### config.mk
export PLATFORM = ihp-sg13g2
export DESIGN_NAME = demux_2_lanes_c
export DESIGN_NICKNAME = d
export VERILOG_FILES = /design/src/rtl/demux_2_lanes_c.sv
export SDC_FILE = /design/constraint.sdc
export NUM_CORES = 1
export LEC_CHECK = 0
export BUFFER_PORTS_ARGS = -buffer_cell sg13g2_buf_2
export CORE_ASPECT_RATIO = 0.6
export CORE_MARGIN = 24
export CORE_UTILIZATION = 30
export DETAILED_ROUTE_END_ITERATION = 12
export SLEW_MARGIN = 20
export SYNTH_ARGS = -nofsm -noshare
export SYNTH_HDL_FRONTEND = slang
export SYNTH_SLANG_ARGS = --single-unit
### constraint.sdc
create_clock -name clk -period 1.1 [get_ports clk]
set_input_delay 0.11 -clock clk [delete_from_list [all_inputs] [get_ports clk]]
set_output_delay 0.11 -clock clk [all_outputs]
set_load 0.01 [all_outputs]
### src/rtl/demux_2_lanes_c.sv
// Two-lane receive demultiplexer: splits an interleaved byte stream (slot 0 = lane 0,
// slot 1 = lane 1) into two registered lanes, published together once per slot pair.
module demux_2_lanes_c #(
   parameter int BUS_WIDTH = 8,
   parameter int CNT_WIDTH = 8
) (
   input  logic                 clk,
   input  logic                 reset,
   input  logic [BUS_WIDTH-1:0] data_in,
   input  logic                 valid_in,
   output logic [BUS_WIDTH-1:0] data_out_0,
   output logic [BUS_WIDTH-1:0] data_out_1,
   output logic                 valid_out_0,
   output logic                 valid_out_1,
   output logic                 word_strobe,
   output logic                 slot,
   output logic [CNT_WIDTH-1:0] word_count
);

   logic                 r_slot;
   logic [BUS_WIDTH-1:0] r_cap0;
   logic                 r_cv0;
   logic [BUS_WIDTH-1:0] r_data0;
   logic [BUS_WIDTH-1:0] r_data1;
   logic                 r_valid0;
   logic                 r_valid1;
   logic                 r_strobe;
   logic [CNT_WIDTH-1:0] r_count;

   always_ff @(posedge clk) begin
      if (reset) begin
         r_slot   <= 1'b0;
         r_cap0   <= '0;
         r_cv0    <= 1'b0;
         r_data0  <= '0;
         r_data1  <= '0;
         r_valid0 <= 1'b0;
         r_valid1 <= 1'b0;
         r_strobe <= 1'b0;
         r_count  <= '0;
      end else begin
         r_slot <= ~r_slot;
         if (!r_slot) begin
            // Lane 0 is held back one slot so both lanes publish on the same edge.
            if (valid_in) begin
               r_cap0 <= data_in;
               r_cv0  <= 1'b1;
            end else begin
               r_cv0  <= 1'b0;
            end
            r_strobe <= 1'b0;
         end else begin
            r_valid0 <= r_cv0;
            if (r_cv0) r_data0 <= r_cap0;
            r_valid1 <= valid_in;
            if (valid_in) r_data1 <= data_in;
            r_strobe <= 1'b1;
            if (r_cv0 || valid_in) r_count <= r_count + 1'b1;
         end
      end
   end

   assign slot        = r_slot;
   assign data_out_0  = r_data0;
   assign data_out_1  = r_data1;
   assign valid_out_0 = r_valid0;
   assign valid_out_1 = r_valid1;
   assign word_strobe = r_strobe;
   assign word_count  = r_count;

endmodule

==> results of run 1 <==
-- final cells by class --
type	instances	area (um2)	share of cell area (%)
clock buffers	9	131	3.58
clock inverters	3	16.3	0.447
inverters	4	21.8	0.596
multi-input cells	112	971	26.6
flip-flops and latches	37	1810	49.6
tie cells	37	269	7.35
repair buffers	50	432	11.8
-- cell families after synthesis --
family / share of synthesized area (%)
xor gates and xnor gates: 4.04
buffers and inverters: 3.03
DFF: 63.0
AOI/OAI and AO/OA: 8.83
and+or+nand+nor: 20.9
other: 0.252
-- cells in the final DEF (no fill, tap or decap) --
cell,n
tiehi,37
buf_2,38
buf_4,9
o21ai_1,1
nor3_1,3
nor2b_1,2
and2_1,2
nand2_1,52
nor2_1,11
nand3_1,1
nand2b_1,3
dfrbpq_1,37
xnor2_1,8
inv_1,7
nor4_2,2
buf_1,12
a21oi_1,27
-- state kept, by name, summed over array words and instances (netlist names) --
name	count
data_out_1	8
r_cap0	8
r_cv0	1
word_count	8
data_out_0	8
valid_out_1	1
word_strobe	1
slot	1
valid_out_0	1
-- report_power, final --
part	switching (uW)	internal (uW)	total, uW
Sequential	15.8	1870	1890
Clock	310	308	617
Combinational	85.3	49.6	135
Total	411	2230	2640
-- stage by stage --
step | util, % | cells | hold WS [ns] | power (uW) | cell area (um2)
final | 40.3 | 252 | 0.0565 | 2640 | 3650
after global routing | 40.3 | 252 | 0.0431 | 2760 | 3650
after floorplan | - | 198 | 0.216 | 1980 | 3140
after CTS | 40.3 | 252 | 0.0462 | 2670 | 3650
after detailed placement | 38.7 | 240 | 0.291 | 2040 | 3510
after global placement | 38.7 | 240 | 0.284 | 2040 | 3510
-- routing by layer --
metal	global-route usage (%)	share of wire (%)	vias up	routed length (um)
Metal1	-	-	692	-
Metal2	8.07	50	510	2790
Metal3	6.92	50	5	2770
Metal4	0	0.20	0	11
Metal5	0	0	-	0
-- worst register-to-register path: cells and delay by family, from the launching register on --
kind / cells / stage delay [ns]
flops: 1 / 0.22
simple gates: 3 / 0.45
xor+xnor: 1 / 0.12
-- worst min path at each step --
stage	start	endpoint	slack [ns]
after floorplan	data_in[0]	data_out_1[0]	0.22
after global placement	r_cap0[7]	data_out_0[7]	0.28
after detailed placement	data_out_1[4]	data_out_1[4]	0.29
after CTS	data_in[4]	r_cap0[4]	0.05
after global routing	data_in[4]	data_out_1[4]	0.04
final	data_in[4]	r_cap0[4]	0.06
==> reports/results.ini, run 1 <==
[setup_path]
r2r_slack_ns=0.20
cp.depth=4
cp_top_family=simple AND/OR/NAND/NOR gates
r2r_end=word_count[7]
crit_path_max_fanout=5
worst_setup_path_start_kind=register
critical_path.max_stage_delay_ns=0.22
path_buf_inv=0
worstPathCellList=nand3_1, nor4_2, xnor2_1, nor2_1
regToRegStartpoint=word_count[1]
crit_end=word_count[7]
critPathKind=register to register
r2r_cells=4
critical_path_arrival_ns=1.01
cpMaxStageDelayCell=dfrbpq_1
cp.required_ns=1.21
startpoint=word_count[1]
endpoint_kind=register

[synthesis]
synth_area_um2=2880
synth_seq_cells=37
synth_warnings=1
synth_commonest_cells=nand2_1, dfrbpq_1, a21oi_1
synth_top_area_share_pct=63.0
yosysUniqueCellTypes=16
yosysTopAreaCell=dfrbpq_1
synthFlopType=dfrbpq_1
synth_most_common_cell=nand2_1
syn_inst=162
synthTopCellsByArea=dfrbpq_1, nand2_1, a21oi_1, xnor2_1, nor2_1
syn_avg_cell_area_um2=17.8
ys_seq_area_share_pct=63.0

[cts]
clockRootBuffer=buf_4
cts_tree=done
postCtsSetupBuffers=0
clk_latency_ns=0.23
path_clk_slew_ns=0.04
htree_levels=3
cts_resized=0
cts_num_sinks=37
cts_made_buffers=9
clockBufferDepth=2
ctsHoldBuffers=0

[sta]
finalCritPeriodShare_pct=82.3
fin_ws_ns=0.195
fin_setup_tns_ns=0
min_period_ns=0.905
setup_viol=0
rsz0062_at_grt=false
slew_headroom_pct=91.3
timing.final.max_slew_violations=0
skew_ns=0.00427
finalHoldViolCount=0
fmax_ghz=1.11
worst_pin_slew_ns=0.217
fanout_violations=0

[die]
core-area_um2=9070
die_h_um=124
dieArea_um2=21600
io_pins=39
die_x_um=174
tap_cells=0
rows=19
initial_utilization_pct=31.7

[placement]
portBuffers=38
gp_congestion=0.519
preCtsSetupSlack_ns=0.203
place_hpwl_um=4540

[power_and_ir_drop]
p_leak_uw=0.346
powerDensity_nw_per_um2=722
ir_drop_uv=12000

[grt]
grt_start_max_net_pins=9
grt_usage_pct=3.72
overflow=0
grt_pass1_wl_um=8830
grt_pass1_vias=1350
antenna_found_initial=0

[route]
vias=1207
avgRoutedWirePerCell_um=22.1
drt_wl_total_um=5580
postRouteAntennaNets=0
firstDrtPassIters=4
drt_iter0_markers=41
viasPerCell=4.79
drc=0

[outcome]
status=completed

[final_layout]
layout-drive-gt1-share_pct=19.4
area_delta_synth_final_pct=26.9
antenna_cells=0
fill_cells=591
fin_nets=262

[hold_path]
hp-class=input port to register
hold_depth=3

[flow_run]
maxCapViolCount=0

Note: power is estimated with default switching activity, not from simulation.
==> inputs of run 2 (changes only) <==
--- a/config.mk
+++ b/config.mk
@@ -5,6 +5,7 @@
 export SDC_FILE = /design/constraint.sdc
 export NUM_CORES = 1
 export LEC_CHECK = 0
+export ABC_AREA = 1
 export BUFFER_PORTS_ARGS = -buffer_cell sg13g2_buf_2
 export CORE_ASPECT_RATIO = 0.6
 export CORE_MARGIN = 24
==> constraint.sdc (replaced) <==
create_clock -name clk -period 0.8 [get_ports clk]
set_input_delay 0.08 -clock clk [delete_from_list [all_inputs] [get_ports clk]]
set_output_delay 0.08 -clock clk [all_outputs]
set_load 0.01 [all_outputs]
==> run 2 against run 1 <==
Against the previous run: synthesized area shrank 1.4%; non-clock buffer count rose by 10; flip-flop and latch count stayed put; global-route usage about the same; synthesized cell count is 3.1% lower; utilization rose by 2.4 points; highest routed layer unchanged; first-iteration DRC count decreased by 46%; power grew 44%; sequential power up 39%; largest cell class unchanged; largest power group unchanged; combinational power is 93% higher; routed wire length grew 2.4%; sequential share of layout area is 2.3 points lower.
==> reports/results.ini, run 2 <==
[outcome]
status=completed

[cts]
clockBufferDepth=2
htree_levels=3
cts_tree=done
path_clk_slew_ns=0.04
cts_num_sinks=37
clockRootBuffer=buf_4
clk_latency_ns=0.22
ctsHoldBuffers=0
cts_made_buffers=9

[setup_path]
r2r_end=word_count[7]
cp_top_family=simple AND/OR/NAND/NOR gates
r2r_cells=7
crit_path_max_fanout=5
cp.required_ns=0.91
path_common_cell=nand2_2
regToRegStartpoint=slot
path_buf_inv=0
worstPathCellList=nand2_2, nand2_2, nand2_2, nor2b_2, nand2_2, nand2b_2, nor2b_2
critical_path.max_stage_delay_ns=0.22
r2r_slack_ns=0.007
critical_path_arrival_ns=0.90
critPathKind=register to register
endpoint_kind=register
worst_setup_path_start_kind=register
cpMaxStageDelayCell=dfrbpq_2

[placement]
portBuffers=38
gp_congestion=0.484
place_hpwl_um=4630
place_area_um2=3600

[grt]
grt_pass1_vias=1335
antenna_found_initial=0
grt_usage_pct=3.75
grt_pass1_wl_um=8670
grt_start_max_net_pins=9
overflow=0

[synthesis]
synth_most_common_cell=dfrbpq_1
yosysUniqueCellTypes=19
synthTopCellsByArea=dfrbpq_1, a21oi_1, o21ai_1, inv_1, nor2_1
yosysTopAreaCell=dfrbpq_1
synth_seq_cells=37
synth_warnings=1
syn_avg_cell_area_um2=18.1
synthFlopType=dfrbpq_1
synth_area_um2=2840
ys_seq_area_share_pct=63.9
syn_inst=157
synth_top_area_share_pct=63.9
synth_commonest_cells=dfrbpq_1, a21oi_1, o21ai_1

[final_layout]
layout_common_cells=buf_2, tiehi, dfrbpq_1, a21oi_1
layout-drive-gt1-share_pct=30.0
fill_cells=585
final_common_cell=buf_2
antenna_cells=0
final_cell_area_um2=3840
area_delta_synth_final_pct=35.3
fin_nets=269

[hold_path]
min_to=r_cap0[0]
hold_depth=3
hp-class=input port to register
min_from=data_in[0]

[route]
vias=1259
drt_iter0_markers=22
avgRoutedWirePerCell_um=21.7
postRouteAntennaNets=0
drt_wl_total_um=5710
firstDrtPassIters=4
viasPerCell=4.79
drc=0

[sta]
finalHoldViolCount=0
worst_pin_slew_ns=0.173
min_period_ns=0.793
slew_headroom_pct=93.1
finalCritPeriodShare_pct=99.1
fanout_violations=0
fmax_ghz=1.26
setup_viol=0
timing.final.max_slew_violations=0
rsz0062_at_grt=true
skew_ns=0.00440

[die]
core-area_um2=9000
rows=19
io_pins=39
dieArea_um2=21400
initial_utilization_pct=31.5
tap_cells=0
die_x_um=174
die_h_um=123

[flow_run]
maxCapViolCount=0

[power_and_ir_drop]
ir_drop_uv=11100
p_leak_uw=0.335
powerDensity_nw_per_um2=993
power.total_uw=3810

run 2: changes by cell type after synthesis, sizes merged, moves of 6 or more:
cell / delta
nor3: +6
nand2: -41
o21ai: +23
inv: +19
xnor2: -8
run 2: final cells by class:
class | instances | area [um2] | area share, %
flip-flops and latches | 37 | 1820 | 47.4
multi-input cells | 90 | 864 | 22.5
repair buffers | 60 | 581 | 15.1
tie cells | 37 | 269 | 6.99
clock buffers | 13 | 160 | 4.16
inverters | 23 | 132 | 3.45
clock inverters | 3 | 16.3 | 0.425
run 2: worst max path at each step:
stage	start	to	slack, ns	cells past startpoint
after global routing	slot	word_count[6]	-0.06	6
final	slot	word_count[7]	0.007	7
after global placement	slot	word_count[4]	0.005	6
after CTS	word_count[1]	word_count[7]	0.004	6
after floorplan	word_count[0]	word_count[7]	-0.05	5
after detailed placement	slot	word_count[4]	-0.02	6
run 2: repair_timing:
action,4_1_cts,5_1_grt
setup buffers,0,1
pin swaps,0,3
resized for setup,2,10
setup endpoints to repair,2,13
run 2: cells by family (layout without fill, tap and decap cells):
logic type / count (synthesis) / in the layout / synth area share [%]
flops: 37 / 37 / 63.9
buf+inv: 29 / 99 / 6.20
other cells: 1 / 37 / 0.256
simple gates: 39 / 39 / 13.4
compound gates: 51 / 51 / 16.3
run 2: metrics by stage:
stage	hold WS [ns]	cells	setup slack, ns	TNS, ns	util (%)
floorplan	0.139	193	-0.0494	-0.0610	-
global placement	0.275	246	0.00516	0	40.0
detailed placement	0.278	246	-0.0248	-0.0248	40.0
CTS	0.0464	262	0.00352	0	42.1
global route	0.0379	263	-0.0607	-0.254	42.7
finish	0.0618	263	0.00704	0	42.7
run 2: where the power goes:
group	switching, uW	internal [uW]
Clock	439	479
Sequential	23.3	2610
Combinational	156	105
run 2: worst register-to-register path, stage delays in order (launching register included):
cell and delay [ns]:
dfrbpq_2 0.22, nand2_2 0.07, nand2_2 0.08, nand2_2 0.05
nor2b_2 0.07, nand2_2 0.07, nand2b_2 0.03, nor2b_2 0.09
run 2: layer usage:
layer   vias up  part of all wire (%)  track usage [%]  wire length (um)
Metal5        -                     0                0                 0
Metal4        0                  0.95                0                54
Metal3        6                    50             6.96              2830
Metal2      536                    49             8.14              2820
Metal1      717                     -                -                 -
==> inputs of run 3 (changes only) <==
--- a/config.mk
+++ b/config.mk
@@ -11,6 +11,7 @@
 export CORE_MARGIN = 24
 export CORE_UTILIZATION = 30
 export DETAILED_ROUTE_END_ITERATION = 12
+export REMOVE_ABC_BUFFERS = 1
 export SLEW_MARGIN = 20
 export SYNTH_ARGS = -nofsm -noshare
 export SYNTH_HDL_FRONTEND = slang
==> run 3 against run 2 <==
Against the previous run: the flow now finishes with violations (setup timing); largest cell class unchanged; sequential share of layout area fell by 1.6 points; register-to-register slack got worse by 0.02 ns; combinational power rose by 15%; die area did not move; fmax fell by 2.2%; cell area rose by 3.4%; critical path type unchanged; sequential power barely moved; clock power fell by 6.2%.
==> reports/results.ini, run 3 (synthesized netlist as in run 2, its figures left out) <==
[placement]
place_area_um2=3630
dpl.cell_count=250
gp_congestion=0.521
portBuffers=38
place_hpwl_um=4580

[sta]
min_period_ns=0.811
slew_headroom_pct=93.7
worst_pin_slew_ns=0.157
finalCritPeriodShare_pct=101
skew_ns=0.00286
setup_viol=3
fin_ws_ns=-0.0108
timing.final.max_slew_violations=0
holdWs_ns=0.0583
fin_setup_tns_ns=-0.0303
fanout_violations=0
rsz0062_at_grt=true
fmax_ghz=1.23
finalHoldViolCount=0

[cts]
clockBufferDepth=2
clockRootBuffer=buf_4
cts_num_sinks=37
cts_tree=done
htree_levels=3
clk_latency_ns=0.23
path_clk_slew_ns=0.04
cts_made_buffers=9

[die]
dieArea_um2=21400
initial_utilization_pct=31.5
rows=19
tap_cells=0
io_pins=39
core-area_um2=9000
die_x_um=174
die_h_um=123

[power_and_ir_drop]
p_leak_uw=0.331
switching_power_uw=627
powerDensity_nw_per_um2=956
p_int_uw=3160
switching_share_pct=16.5
p_clk_share_pct=22.7
power_frac_seq_pct=69.4
ir_drop_uv=7110
combPwrFrac_pct=7.9

[final_layout]
layout_common_cells=buf_2, tiehi, dfrbpq_1, a21oi_1, o21ai_1
fin_nets=279
fin_util_pct=44.1
final_cell_area_um2=3970
layout-drive-gt1-share_pct=29.4
antenna_cells=0
area_delta_synth_final_pct=39.8
final_common_cell=buf_2
instances_no_fill=269

[grt]
antenna_found_initial=0
grt_usage_pct=3.81
overflow=0
grt_pass1_wl_um=8890
grt_pass1_vias=1368
grt_start_max_net_pins=9

[route]
viasPerCell=4.68
drt_iter0_markers=65
metal2_length_um=2880
drc=0
topRoutingLayerUsed=Metal4
avgRoutedWirePerCell_um=21.4
dr_wl_metal4_um=14
wl_metal3_um=2870
firstDrtPassIters=4
postRouteAntennaNets=0
drt_wl_total_um=5760
vias=1259

[flow_run]
maxCapViolCount=0

[setup_path]
crit_path_max_fanout=4
startpoint=slot
endpoint_kind=register
r2r_cells=6
r2r_end=r_cap0[1]
critPathKind=register to register
crit_end=r_cap0[1]
worst_setup_path_start_kind=register
r2r_slack_ns=-0.01
regToRegStartpoint=slot
cp.required_ns=0.92
critical_path_arrival_ns=0.93

[hold_path]
hp-class=input port to register
hold_depth=3

[outcome]
status=finished with violations
violations=setup timing

run 3: cell types whose count changed in the layout (fill, tap and decap cells not counted), sizes merged:
cell,change
dlygate4sd3,+2
buf,+4
run 3: metrics by stage:
step,setup WS (ns),power [uW]
final,-0.0108,3790
after global routing,-0.0642,3940
after CTS,-0.00853,3800
after detailed placement,-0.0489,2910
after global placement,-0.0369,2910
after floorplan,-0.130,2770
run 3: area by class of cell:
cell class | instances | area [um2]
Multi-Input combinational cell | 90 | 867
Clock inverter | 3 | 16.3
Timing Repair Buffer | 70 | 729
Inverter | 23 | 142
Sequential cell | 37 | 1810
Tie cell | 37 | 269
Clock buffer | 9 | 131
Fill cell | 571 | 5030
run 3: per-layer routing:
layer | vias to the layer above | track usage, %
Metal1 | 736 | -
Metal3 | 2 | 6.87
Metal5 | - | 0
Metal4 | 0 | 0
Metal2 | 521 | 8.55
run 3: critical path: stages, from the launching register on:
cell      delay, ns
dfrbpq_2       0.21
buf_8          0.08
inv_4          0.02
nand2_2        0.11
buf_8          0.11
o21ai_1        0.10
a21oi_1        0.05
run 3: how the worst min path moves through the flow:
stage,from,slack [ns],to
2_1_floorplan,reset,0.13,r_cv0
3_3_place_gp,reset,0.26,word_count[4]
3_5_place_dp,reset,0.26,word_count[4]
4_1_cts,reset,0.01,word_count[4]
5_1_grt,data_in[3],0.04,data_out_1[3]
6_report,data_in[5],0.06,r_cap0[5]
run 3: what timing repair did:
action / in CTS / in global routing
pin swaps: 1 / 5
endpoints found under the hold margin: 0 / 2
hold buffers: 0 / 2
setup buffers: 2 / 3
setup endpoints to repair: 14 / 23
gates resized for setup: 12 / 9
cloned: 0 / 0
run 3: power groups by stage:
stage          clock, uW  combinational, uW  sequential, uW
6_report             861                300            2630
5_1_grt              964                337            2640
4_1_cts              886                281            2630
3_5_place_dp           0                255            2660
3_3_place_gp           0                250            2660
2_1_floorplan          0                105            2670
